### src/rtl/time_disp_pkg.sv
// Shared constants for the time display scanner: digit count, default clock
// and the active-low {g,f,e,d,c,b,a} segment font.
package time_disp_pkg;

  localparam int NUM_DIGITS     = 6;
  localparam int DEFAULT_CLK_HZ = 25_000_000;

  localparam logic [6:0] SEG_0     = 7'b1000000;
  localparam logic [6:0] SEG_1     = 7'b1111001;
  localparam logic [6:0] SEG_2     = 7'b0100100;
  localparam logic [6:0] SEG_3     = 7'b0110000;
  localparam logic [6:0] SEG_4     = 7'b0011001;
  localparam logic [6:0] SEG_5     = 7'b0010010;
  localparam logic [6:0] SEG_6     = 7'b0000010;
  localparam logic [6:0] SEG_7     = 7'b1111000;
  localparam logic [6:0] SEG_8     = 7'b0000000;
  localparam logic [6:0] SEG_9     = 7'b0010000;
  localparam logic [6:0] SEG_BLANK = 7'b1111111;

  typedef struct packed {
    logic [5:0] hours;
    logic [5:0] minutes;
    logic [5:0] seconds;
  } snapshot_t;

  function automatic logic [6:0] seg_font(input logic [3:0] code);
    logic [6:0] glyph;
    case (code)
      4'd0:    glyph = SEG_0;
      4'd1:    glyph = SEG_1;
      4'd2:    glyph = SEG_2;
      4'd3:    glyph = SEG_3;
      4'd4:    glyph = SEG_4;
      4'd5:    glyph = SEG_5;
      4'd6:    glyph = SEG_6;
      4'd7:    glyph = SEG_7;
      4'd8:    glyph = SEG_8;
      4'd9:    glyph = SEG_9;
      default: glyph = SEG_BLANK;
    endcase
    return glyph;
  endfunction

endpackage

### src/rtl/time_display_scan_bin2bcd6.sv
// bin2bcd6: combinational 6-bit binary (0..63) to two BCD digits.
// Values 60..63 yield tens=6, so they display literally.
module bin2bcd6
  import time_disp_pkg::*;
(
  input  logic [5:0] bin,
  output logic [2:0] tens,
  output logic [3:0] units
);

  // Compare-and-subtract ladder; avoids a generic divider.
  always_comb begin
    tens  = 3'd0;
    units = 4'd0;
    if (bin >= 6'd60) begin
      tens  = 3'd6;
      units = 4'(bin - 6'd60);
    end else if (bin >= 6'd50) begin
      tens  = 3'd5;
      units = 4'(bin - 6'd50);
    end else if (bin >= 6'd40) begin
      tens  = 3'd4;
      units = 4'(bin - 6'd40);
    end else if (bin >= 6'd30) begin
      tens  = 3'd3;
      units = 4'(bin - 6'd30);
    end else if (bin >= 6'd20) begin
      tens  = 3'd2;
      units = 4'(bin - 6'd20);
    end else if (bin >= 6'd10) begin
      tens  = 3'd1;
      units = 4'(bin - 6'd10);
    end else begin
      tens  = 3'd0;
      units = bin[3:0];
    end
  end

endmodule

### src/rtl/time_display_scan.sv
// time_display_scan: snapshots hours/minutes/seconds once per frame and scans
// six digits onto a common-anode display. Optional macro: COLON_BLINK_EN.
module time_display_scan
  import time_disp_pkg::*;
#(
  parameter int CLK_HZ   = DEFAULT_CLK_HZ,
  parameter int DIGIT_HZ = 1000,
  parameter int DIV_W    = 15
) (
  input  logic       clk,
  input  logic       rst_n,
  input  logic [5:0] value1,
  input  logic [5:0] value2,
  input  logic [5:0] value3,
  output logic [5:0] an,
  output logic [6:0] seg,
  output logic       dp,
  output logic       frame_start
);

  localparam int              DIV      = CLK_HZ / DIGIT_HZ;
  localparam logic [DIV_W-1:0] DIV_LAST = DIV_W'(DIV - 1);
  localparam logic [DIV_W-1:0] DIV_PRE  = DIV_W'(DIV - 2);
  localparam logic [2:0]       LAST_IDX = 3'(NUM_DIGITS - 1);

  logic [DIV_W-1:0] prescaler_r;
  logic [2:0]       idx_r;
  snapshot_t        snap_r;
  logic             tick_s;

  logic [5:0]       sel_value_s;
  logic [2:0]       tens_s;
  logic [3:0]       units_s;
  logic [3:0]       digit_s;
  logic [5:0]       an_next_s;
  logic             dp_next_s;

  logic [5:0]       an_r;
  logic [6:0]       seg_r;
  logic             dp_r;
  logic             frame_start_r;

  assign tick_s = (prescaler_r == DIV_LAST);

  // Prescaler and digit index; the index steps once per tick and wraps 5->0.
  always_ff @(posedge clk) begin
    if (!rst_n) begin
      prescaler_r <= '0;
      idx_r       <= 3'd0;
    end else if (tick_s) begin
      prescaler_r <= '0;
      idx_r       <= (idx_r == LAST_IDX) ? 3'd0 : idx_r + 3'd1;
    end else begin
      prescaler_r <= prescaler_r + DIV_W'(1);
      idx_r       <= idx_r;
    end
  end

  // Snapshot at the end of the last slot so a frame never mixes two captures.
  always_ff @(posedge clk) begin
    if (!rst_n) begin
      snap_r <= '0;
    end else if (tick_s && (idx_r == LAST_IDX)) begin
      snap_r <= {value1, value2, value3};
    end else begin
      snap_r <= snap_r;
    end
  end

  // Slot pair selects the field; even slots show tens, odd slots units.
  always_comb begin
    sel_value_s = snap_r.hours;
    an_next_s   = 6'b111111;
    case (idx_r)
      3'd0: begin sel_value_s = snap_r.hours;   an_next_s = 6'b011111; end
      3'd1: begin sel_value_s = snap_r.hours;   an_next_s = 6'b101111; end
      3'd2: begin sel_value_s = snap_r.minutes; an_next_s = 6'b110111; end
      3'd3: begin sel_value_s = snap_r.minutes; an_next_s = 6'b111011; end
      3'd4: begin sel_value_s = snap_r.seconds; an_next_s = 6'b111101; end
      3'd5: begin sel_value_s = snap_r.seconds; an_next_s = 6'b111110; end
      default: begin sel_value_s = snap_r.hours; an_next_s = 6'b111111; end
    endcase
  end

  bin2bcd6 u_bin2bcd6 (
    .bin   (sel_value_s),
    .tens  (tens_s),
    .units (units_s)
  );

  always_comb begin
    digit_s = 4'd0;
    if (idx_r[0]) begin
      digit_s = units_s;
    end else begin
      digit_s = {1'b0, tens_s};
    end
  end

`ifdef COLON_BLINK_EN
  localparam int BLINK_HALF = CLK_HZ / 2;
  localparam int BLINK_W    = (BLINK_HALF > 1) ? $clog2(BLINK_HALF) : 1;
  localparam logic [BLINK_W-1:0] BLINK_LAST = BLINK_W'(BLINK_HALF - 1);

  logic [BLINK_W-1:0] blink_cnt_r;
  logic               blink_r;

  // Half-second divider toggling the colon flag (1 Hz blink).
  always_ff @(posedge clk) begin
    if (!rst_n) begin
      blink_cnt_r <= '0;
      blink_r     <= 1'b0;
    end else if (blink_cnt_r == BLINK_LAST) begin
      blink_cnt_r <= '0;
      blink_r     <= ~blink_r;
    end else begin
      blink_cnt_r <= blink_cnt_r + BLINK_W'(1);
      blink_r     <= blink_r;
    end
  end

  always_comb begin
    dp_next_s = 1'b1;
    if (blink_r && ((idx_r == 3'd1) || (idx_r == 3'd3))) begin
      dp_next_s = 1'b0;
    end else begin
      dp_next_s = 1'b1;
    end
  end
`else
  assign dp_next_s = 1'b1;
`endif

  // Display registers load on tick from the slot that just completed its count;
  // frame_start is pre-decoded one cycle early so it aligns with the capture tick.
  always_ff @(posedge clk) begin
    if (!rst_n) begin
      an_r          <= 6'b111111;
      seg_r         <= SEG_BLANK;
      dp_r          <= 1'b1;
      frame_start_r <= 1'b0;
    end else begin
      frame_start_r <= (prescaler_r == DIV_PRE) && (idx_r == LAST_IDX);
      if (tick_s) begin
        an_r  <= an_next_s;
        seg_r <= seg_font(digit_s);
        dp_r  <= dp_next_s;
      end else begin
        an_r  <= an_r;
        seg_r <= seg_r;
        dp_r  <= dp_r;
      end
    end
  end

  assign an          = an_r;
  assign seg         = seg_r;
  assign dp          = dp_r;
  assign frame_start = frame_start_r;

endmodule

### config.mk
export PLATFORM = asap7
export DESIGN_NAME = time_display_scan
export DESIGN_NICKNAME = d
export VERILOG_FILES = /design/src/rtl/time_disp_pkg.sv /design/src/rtl/time_display_scan_bin2bcd6.sv /design/src/rtl/time_display_scan.sv
export SDC_FILE = /design/constraint.sdc
export NUM_CORES = 1
export LEC_CHECK = 0
export ABC_AREA = 1
export BUFFER_PORTS_ARGS = -buffer_cell BUFx2_ASAP7_75t_R
export CORE_MARGIN = 1
export CORE_UTILIZATION = 35
export CORNER = BC
export DETAILED_ROUTE_END_ITERATION = 10
export PLACE_DENSITY_LB_ADDON = 0.3
export SLEW_MARGIN = 5
export SYNTH_ARGS = -nofsm -noshare
export SYNTH_HDL_FRONTEND = slang
export SYNTH_SLANG_ARGS = --single-unit
export TNS_END_PERCENT = 50
### constraint.sdc
# times in ps, capacitances in fF
create_clock -name clk -period 350 [get_ports clk]
set_input_delay 52.5 -clock clk [delete_from_list [all_inputs] [get_ports clk]]
set_output_delay 52.5 -clock clk [all_outputs]
set_load 5 [all_outputs]
==> metrics, run 1 <==
most numerous cell in the Yosys netlist=INVx1; Clock Sink Count=50; post-detail-place hpwl=549 um; CP max-delay cell=DFFHQNx1; DRC Markers=0; Fmax=3.17 GHz; Final ANT Viol Nets=0; clock root buffer=BUFx4; power share of the combinational group=5.1%; Die Y=12.8 um; period utilization=90.0%; vias=2680; max_slew headroom=71.1%; DP Worst Slack=35.9 ps; CTS H-tree lvls=2; worst-skew pair later-pin latency=44 ps; minimum clock period after layout=315 ps; top cell type's share of synthesized area=35.7%; Hold Crit Class=input pin to flop; clock network power share=34.2%; Worst-path clk slew=22 ps; Die ar.=164 um^2; max cap viols=0; drt via density=5.85; NetSw=0.0833 mW; total CTS buffers=5; Netlist cell types=33; cts hold-fix bufs=0; CP startpoint=idx_r[2]; Core Rows=39; Lkg Pwr=30.5 nW; Syn Inst Count=344; M4 wire length=39 um; Avg Cell Area, Syn=0.119 um^2; Routed WL=697 um; Async S/R FF share, synth=0%; share of layout cells above drive strength 1=31.3%; Commonest cells post-synth=INVx1 (60), DFFHQNx1 (50), NAND2x1 (40); Final Hold Fails=0; worst r2r path cells=17; status=completed; Setup Buffers After CTS=0; post-cts sizing count=0; Ports=35; # diodes=0; synth-to-layout area growth=12.5%; Final setup violation count=0; flop2flop setup slack=35 ps; largest net degree at the start of global routing=30; P_int=0.271 mW; Hold Path Cell Cnt=3; Setup crit start kind=flop; Seq cells post-synth=50; cell taking the most area after synthesis=DFFHQNx1; CTS tree=done; Total GRT Usage=5.44%; Layout Skew=2.70 ps; Setup crit end=seg[3]; Slew @ Worst Pin=92.5 ps; DRT Pass-1 Iters=4; RePlAce Congestion=0.549; setup ws final=35.0 ps; VDD IR max=0.00241 V; I/O Buffers=33; final core occ=40.6%; Critical Path RT=386 ps; highest routed layer=M5; Routed wire per std cell=1.52 um; wl on M2=308 um; critical-path maximum fanout=6; RSZ-0062 raised after global routing=no; Syn. warnings=1; Area contributors post-synth=DFFHQNx1 (36%), OA21x2 (9.0%), NAND2x1 (8.6%), INVx1 (6.4%), NOR2x1 (5.6%); sequential fraction of the synthesis area=35.7%; Die X=12.8 um; first-pass GRT wire length=1180 um; Fin Setup TNS=0 ps; sw frac=23.5%; Crit Path Category=flop to flop; reg-to-reg startpoint=idx_r[2]; initial core utilization=36.1%; vias in the first global route=2636; crit end category=flop; Worst path most repeated cell=NAND2x1; DRT iter0 DRCs=31; crit path DAT=351 ps; Mapped Nets=364; slowest cell delay on critical path=57 ps; cell chain of the critical path=BUFx3 > XOR2x1 > NOR2x1 > INVx1 > NAND2x2 > OAI21x1 > NAND2x1 > NAND2x1 > AOI21x1 > OAI21x1 > INVx2 > NAND2x1 > AOI21x1 > NAND2x1 > NAND2x1 > NOR2x1 > OAI21x1; Pwr Density=7720 nW/um^2; Core Area=113 um^2; nets=399; Post-Syn Area=40.9 um^2; r2r endpoint=seg[3]; Flop pwr share=60.7%; max-slew violations=0; prevailing post-synth register cell=DFFHQNx1; worst-case clock buffer depth=2; DR WL M3=328 um; total grt overflow=0; total power=0.355 mW
per-layer routing:
metal  track usage [%]  vias to the layer above
M2                12.4                     1412
M6                   0                        0
M7                   0                        -
M4                1.63                       21
M5                1.91                        0
M1                   -                     1166
M3                10.6                       81
layout by cell type, fill, tap and decap left out, types with 5 or more instances in the layout:
| master | instances |
|---|---|
| NOR2x1 | 26 |
| AND3x1 | 21 |
| AND5x1 | 6 |
| NAND2x2 | 6 |
| BUFx2 | 34 |
| AND2x2 | 12 |
| AOI21x1 | 16 |
| DFFHQNx1 | 50 |
| BUFx4 | 5 |
| INVx2 | 6 |
| OAI21x1 | 12 |
| NAND2x1 | 40 |
| OA21x2 | 36 |
| AO21x1 | 12 |
| INVx1 | 60 |
power groups by stage:
stage                     combinational, mW  clock, mW  sequential [mW]
after floorplan                      0.0124          0            0.224
after global placement               0.0178          0            0.224
after detailed placement             0.0180          0            0.224
after CTS                            0.0180      0.124            0.216
after global routing                 0.0189      0.130            0.216
final                                0.0180      0.121            0.215
cells by family (layout without fill, tap and decap cells):
group                     count (synthesis)  after routing  synth area share, %
and+or+nand+nor                         123            123                 29.3
AOI/OAI and AO/OA                        88             88                 23.4
xor gates and xnor gates                  4              4                 1.68
buffers and inverters                    78            114                 9.81
DFF                                      50             50                 35.7
other                                     1              1                0.107
metrics by stage:
step	area (um^2)	std cells	hold slack, ps
after floorplan	40.9	344	35.1
after global placement	45.2	450	36.4
after detailed placement	45.2	450	36.4
after CTS	46.0	458	19.4
after global routing	46.0	458	18.6
final	46.0	458	20.5
flip-flops by register name, summed over array words and instances (netlist names):
signal / count
seg: 7
idx_r: 3
prescaler_r: 15
frame_start: 1
snap_r: 18
an: 6
worst min-delay path by stage:
stage / start / end
after floorplan: snap_r[4] / snap_r[4]
final: value1[3] / snap_r[15]
after global routing: value3[4] / snap_r[4]
after global placement: an[2] / an[2]
after CTS: value1[3] / snap_r[15]
after detailed placement: seg[4] / seg[4]
critical path, delay by kind of cell, from the launching register on:
family	cells	cell delay, ps
AO/OA/AOI/OAI	5	71
XOR/XNOR	1	22
buffers and inverters	3	49
flip-flops	1	57
AND/OR/NAND/NOR	8	102
final cells by class:
| class | instances | area, um^2 |
|---|---|---|
| sequential | 50 | 14.6 |
| clock buffer | 7 | 0.700 |
| timing repair buffer | 38 | 2.90 |
| fill | 579 | 67.2 |
| tie | 1 | 0.0437 |
| clock inverter | 1 | 0.117 |
| multi-input combinational | 215 | 22.2 |
| inverter | 68 | 3.13 |
| tap | 78 | 2.27 |
Note: power is estimated with default switching activity, not from simulation.
==> run 2, diff against run 1 <==
==> constraint.sdc (replaced) <==
# times in ps, capacitances in fF
create_clock -name clk -period 340 [get_ports clk]
set_input_delay 51 -clock clk [delete_from_list [all_inputs] [get_ports clk]]
set_output_delay 51 -clock clk [all_outputs]
set_load 5 [all_outputs]
==> metrics, run 2 (synthesis gave the netlist of run 1 again) <==
Most flops, register=snap_r; total CTS buffers=5; power share of the combinational group=4.7%; Setup Buffers After CTS=0; minimum clock period after layout=311 ps; vias in the first global route=2663; RePlAce Congestion=0.518; max-slew violations=0; cts hold-fix bufs=0; final std cells w/o fill=457; drt via density=5.90; fillers=598; Final ANT Viol Nets=0; Total GRT Usage=5.44%; nets=399; clock root buffer=BUFx4; status=completed; critical-path maximum fanout=6; commonest cells after routing, fill and taps aside=INVx1 (60), DFFHQNx1 (50), NAND2x1 (40); Lkg Pwr=31.0 nW; setup ws final=29.4 ps; DP Worst Slack=29.6 ps; vias=2696; CTS H-tree lvls=2; Final setup violation count=0; max_slew headroom=70.3%; share of layout cells above drive strength 1=31.1%; first-pass GRT wire length=1190 um; Fin Setup TNS=0 ps; DR WL M3=320 um; Die ar.=164 um^2; post-detail-place hpwl=543 um; synth-to-layout area growth=13.2%; total grt overflow=0; Core Rows=39; crit end category=flop; Hold Crit Class=input pin to flop; crit path DAT=345 ps; Flop pwr share=56.8%; Die X=12.8 um; Slew @ Worst Pin=95.1 ps; P_int=0.309 mW; NetSw=0.0819 mW; Worst-path clk slew=21 ps; DRC Markers=0; sw frac=21.0%; Layout Skew=3.40 ps; commonest non-fill, non-tap cell in the layout=INVx1; period utilization=91.3%; DRT iter0 DRCs=43; DRT Pass-1 Iters=3; Core Area=113 um^2; total power=0.391 mW; Fmax=3.22 GHz; RSZ-0062 raised after global routing=no; largest net degree at the start of global routing=30; max cap viols=0; VDD IR max=0.00344 V; I/O Buffers=33; Final Hold Fails=0; initial core utilization=36.1%; Pwr Density=8450 nW/um^2; worst-skew pair later-pin latency=44 ps; Clock Sink Count=50; Critical Path RT=375 ps; # diodes=0; Routed wire per std cell=1.51 um; CTS tree=done; clock network power share=38.4%; Crit Path Category=flop to flop; M4 wire length=48 um; Die Y=12.8 um; max FFs per register=18; Setup crit start kind=flop; Routed WL=689 um; Placed Cells incl. Taps=450; post-cts sizing count=0; Ports=35; worst-case clock buffer depth=2; wl on M2=301 um
-- run 2: cell count changes in the layout (fill, tap and decap cells not counted), sizes merged --
cell / previous run / this run
INV: 69 / 68
-- run 2: final timing paths --
path | from | end | slack, ps | cells past startpoint
worst max-delay path | idx_r[1] | seg[3] | 29 | 17
worst min-delay path | value1[3] | snap_r[15] | 19 | 3
worst max register to register | idx_r[1] | seg[3] | 29 | 17
worst min register to register | an[2] | an[2] | 36 | 1
-- run 2: layer usage --
metal / track usage [%] / up-vias / part of all wire (%)
M3: 10.4 / 85 / 46
M6: 0 / 0 / 0
M7: 0 / - / 0
M2: 12.7 / 1420 / 44
M1: - / 1166 / -
M5: 1.71 / 0 / 2.8
M4: 1.75 / 25 / 7.0
-- run 2: through the flow --
stage,hold WS [ps],area (um^2),utilization [%]
5_1_grt,18.6,46.2,40.9
4_1_cts,18.3,46.2,40.9
3_5_place_dp,36.3,45.2,40.0
3_3_place_gp,36.4,45.2,40.0
6_report,19.2,46.2,40.9
2_1_floorplan,35.1,40.9,-
-- run 2: area by class of cell --
cell class | count | area (um^2) | share of cell area (%)
Timing Repair Buffer | 38 | 2.96 | 6.40
Multi-Input combinational cell | 215 | 22.2 | 48.1
Tap cell | 78 | 2.27 | 4.92
Sequential cell | 50 | 14.6 | 31.5
Tie cell | 1 | 0.0437 | 0.0946
Inverter | 68 | 3.13 | 6.78
Clock buffer | 7 | 1.02 | 2.21
-- run 2: power groups by stage --
stage / combinational, mW / clock (mW) / sequential [mW]
global placement: 0.0184 / 0 / 0.231
CTS: 0.0187 / 0.152 / 0.222
finish: 0.0185 / 0.150 / 0.222
floorplan: 0.0127 / 0 / 0.231
global route: 0.0196 / 0.158 / 0.222
detailed placement: 0.0186 / 0 / 0.231
-- run 2: critical path: stages, from the launching register on --
cell and delay (ps):
DFFHQNx1 59, BUFx3 28, XOR2x1 20, NOR2x1 11, INVx1 11, NAND2x2 19, OAI21x1 16, NAND2x1 14
NAND2x1 9, AOI21x1 10, OAI21x1 11, INVx2 9, NAND2x1 8, AOI21x1 23, NAND2x1 11, NAND2x1 14
NOR2x1 14, OAI21x1 11
==> run 3, diff against run 2 <==
--- a/config.mk
+++ b/config.mk
@@ -7,7 +7,7 @@
 export LEC_CHECK = 0
 export ABC_AREA = 1
 export BUFFER_PORTS_ARGS = -buffer_cell BUFx2_ASAP7_75t_R
-export CORE_MARGIN = 1
+export CORE_ASPECT_RATIO = 1.25
 export CORE_UTILIZATION = 35
 export CORNER = BC
 export DETAILED_ROUTE_END_ITERATION = 10
==> metrics, run 3 (synthesis gave the netlist of run 1 again) <==
vias in the first global route=2749; max-slew violations=0; Final ANT Viol Nets=0; vias=2719; cts hold-fix bufs=0; CP max-delay cell=DFFHQNx1; Slew @ Worst Pin=93.8 ps; total CTS buffers=5; Worst-path clk slew=22 ps; flop2flop setup slack=30 ps; nets=399; grt M4 use=1.74%; largest net degree at the start of global routing=30; fillers=599; CTS H-tree lvls=2; critical-path maximum fanout=6; total grt overflow=0; Hold Path Cell Cnt=3; minimum clock period after layout=310 ps; crit path buf inv count=3; DRT iter0 DRCs=19; post-detail-place hpwl=544 um; total power=0.361 mW; r2r endpoint=seg[3]; Pwr Density=7810 nW/um^2; crit path DAT=346 ps; Ports=35; period utilization=91.3%; status=completed; Routed WL=680 um; # diodes=0; DRC Markers=0; hold path startpoint=value1[3]; VDD IR max=0.00289 V; worst-skew pair later-pin latency=45 ps; busiest layer in global routing=M3; M3 usage=11.3%; reg-to-reg startpoint=idx_r[1]; drt via density=5.81; cell chain of the critical path=BUFx3 > XOR2x1 > NOR2x1 > INVx1 > NAND2x2 > OAI21x1 > NAND2x1 > NAND2x1 > AOI21x1 > OAI21x1 > INVx2 > NAND2x1 > AOI21x1 > NAND2x1 > NAND2x1 > NOR2x1 > OAI21x1; Final Hold Fails=0; share of layout cells above drive strength 1=31.3%; Hold Crit Class=input pin to flop; Clock Sink Count=50; Die ar.=164 um^2; Largest delay share family, worst path=simple AND/OR/NAND/NOR gates; Worst path most repeated cell=NAND2x1; Setup crit start kind=flop; Final setup violation count=0; worst r2r path cells=17; global-route M2 utilization=11.2%; synth-to-layout area growth=13.1%; Layout Skew=3.65 ps; Die Y=14.1 um; RSZ-0062 raised after global routing=no; CTS tree=done; Die X=11.7 um; Critical Path RT=376 ps; clock root buffer=BUFx4; first-pass GRT wire length=1170 um; Lkg Pwr=30.5 nW; post-cts sizing count=0; Fmax=3.22 GHz; worst-case clock buffer depth=2; Core Rows=44; initial core utilization=35.8%; Crit Path Category=flop to flop; Routed wire per std cell=1.45 um; crit end category=flop; slowest cell delay on critical path=58 ps; max_slew headroom=70.7%; max FFs per register=18; CP startpoint=idx_r[1]; DRT Pass-1 Iters=2; RePlAce Congestion=0.579; commonest cells after routing, fill and taps aside=INVx1 (60), DFFHQNx1 (50), NAND2x1 (40); Most flops, register=snap_r; Setup Buffers After CTS=0; Hold Path End=snap_r[15]; Total GRT Usage=5.40%; Fin Setup TNS=0 ps; Core Area=114 um^2; I/O Buffers=33; max cap viols=0; commonest non-fill, non-tap cell in the layout=INVx1
==> run 3: tightest hold or removal path, stage by stage <==
cell and delay [ps]:
BUFx2 11, OAI21x1 8, AOI21x1 6
==> run 3: worst max path at each step <==
stage	cells past startpoint	to	slack, ps
6_report	17	seg[3]	30
5_1_grt	17	seg[3]	17
4_1_cts	17	seg[3]	30
3_5_place_dp	18	seg[1]	29
3_3_place_gp	18	seg[1]	30
2_1_floorplan	17	seg[1]	57
==> run 3: layer usage <==
layer / up-vias / routed length [um]
M1: 1169 / -
M3: 85 / 338
M6: 0 / 0
M4: 25 / 37
M5: 0 / 25
M7: - / 0
M2: 1440 / 279
==> run 3: through the flow <==
step                util, %  std cells  setup slack [ps]  hold WS, ps  area (um^2)
floorplan                 -        344              57.1         35.1         40.9
finish                 40.5        468              29.7         19.5         46.2
global route           40.5        468              17.0         19.1         46.2
detailed placement     39.8        460              29.2         36.3         45.4
CTS                    40.5        468              29.8         19.2         46.2
global placement       39.8        460              29.9         36.1         45.4
==> run 3: cell type report <==
type	count	area, um^2	share of cell area [%]
sequential	50	14.6	31.5
timing repair buffer	38	2.90	6.28
clock buffer	6	0.627	1.36
multi-input combinational	215	22.2	48.1
tie	1	0.0437	0.0946
clock inverter	2	0.146	0.315
tap	88	2.57	5.55
inverter	68	3.13	6.78
==> run 3: report_power, final <==
group	internal (mW)	switching [mW]
sequential	0.221	0.00105
combinational	0.00948	0.00913
clock	0.0459	0.0747
total	0.276	0.0848
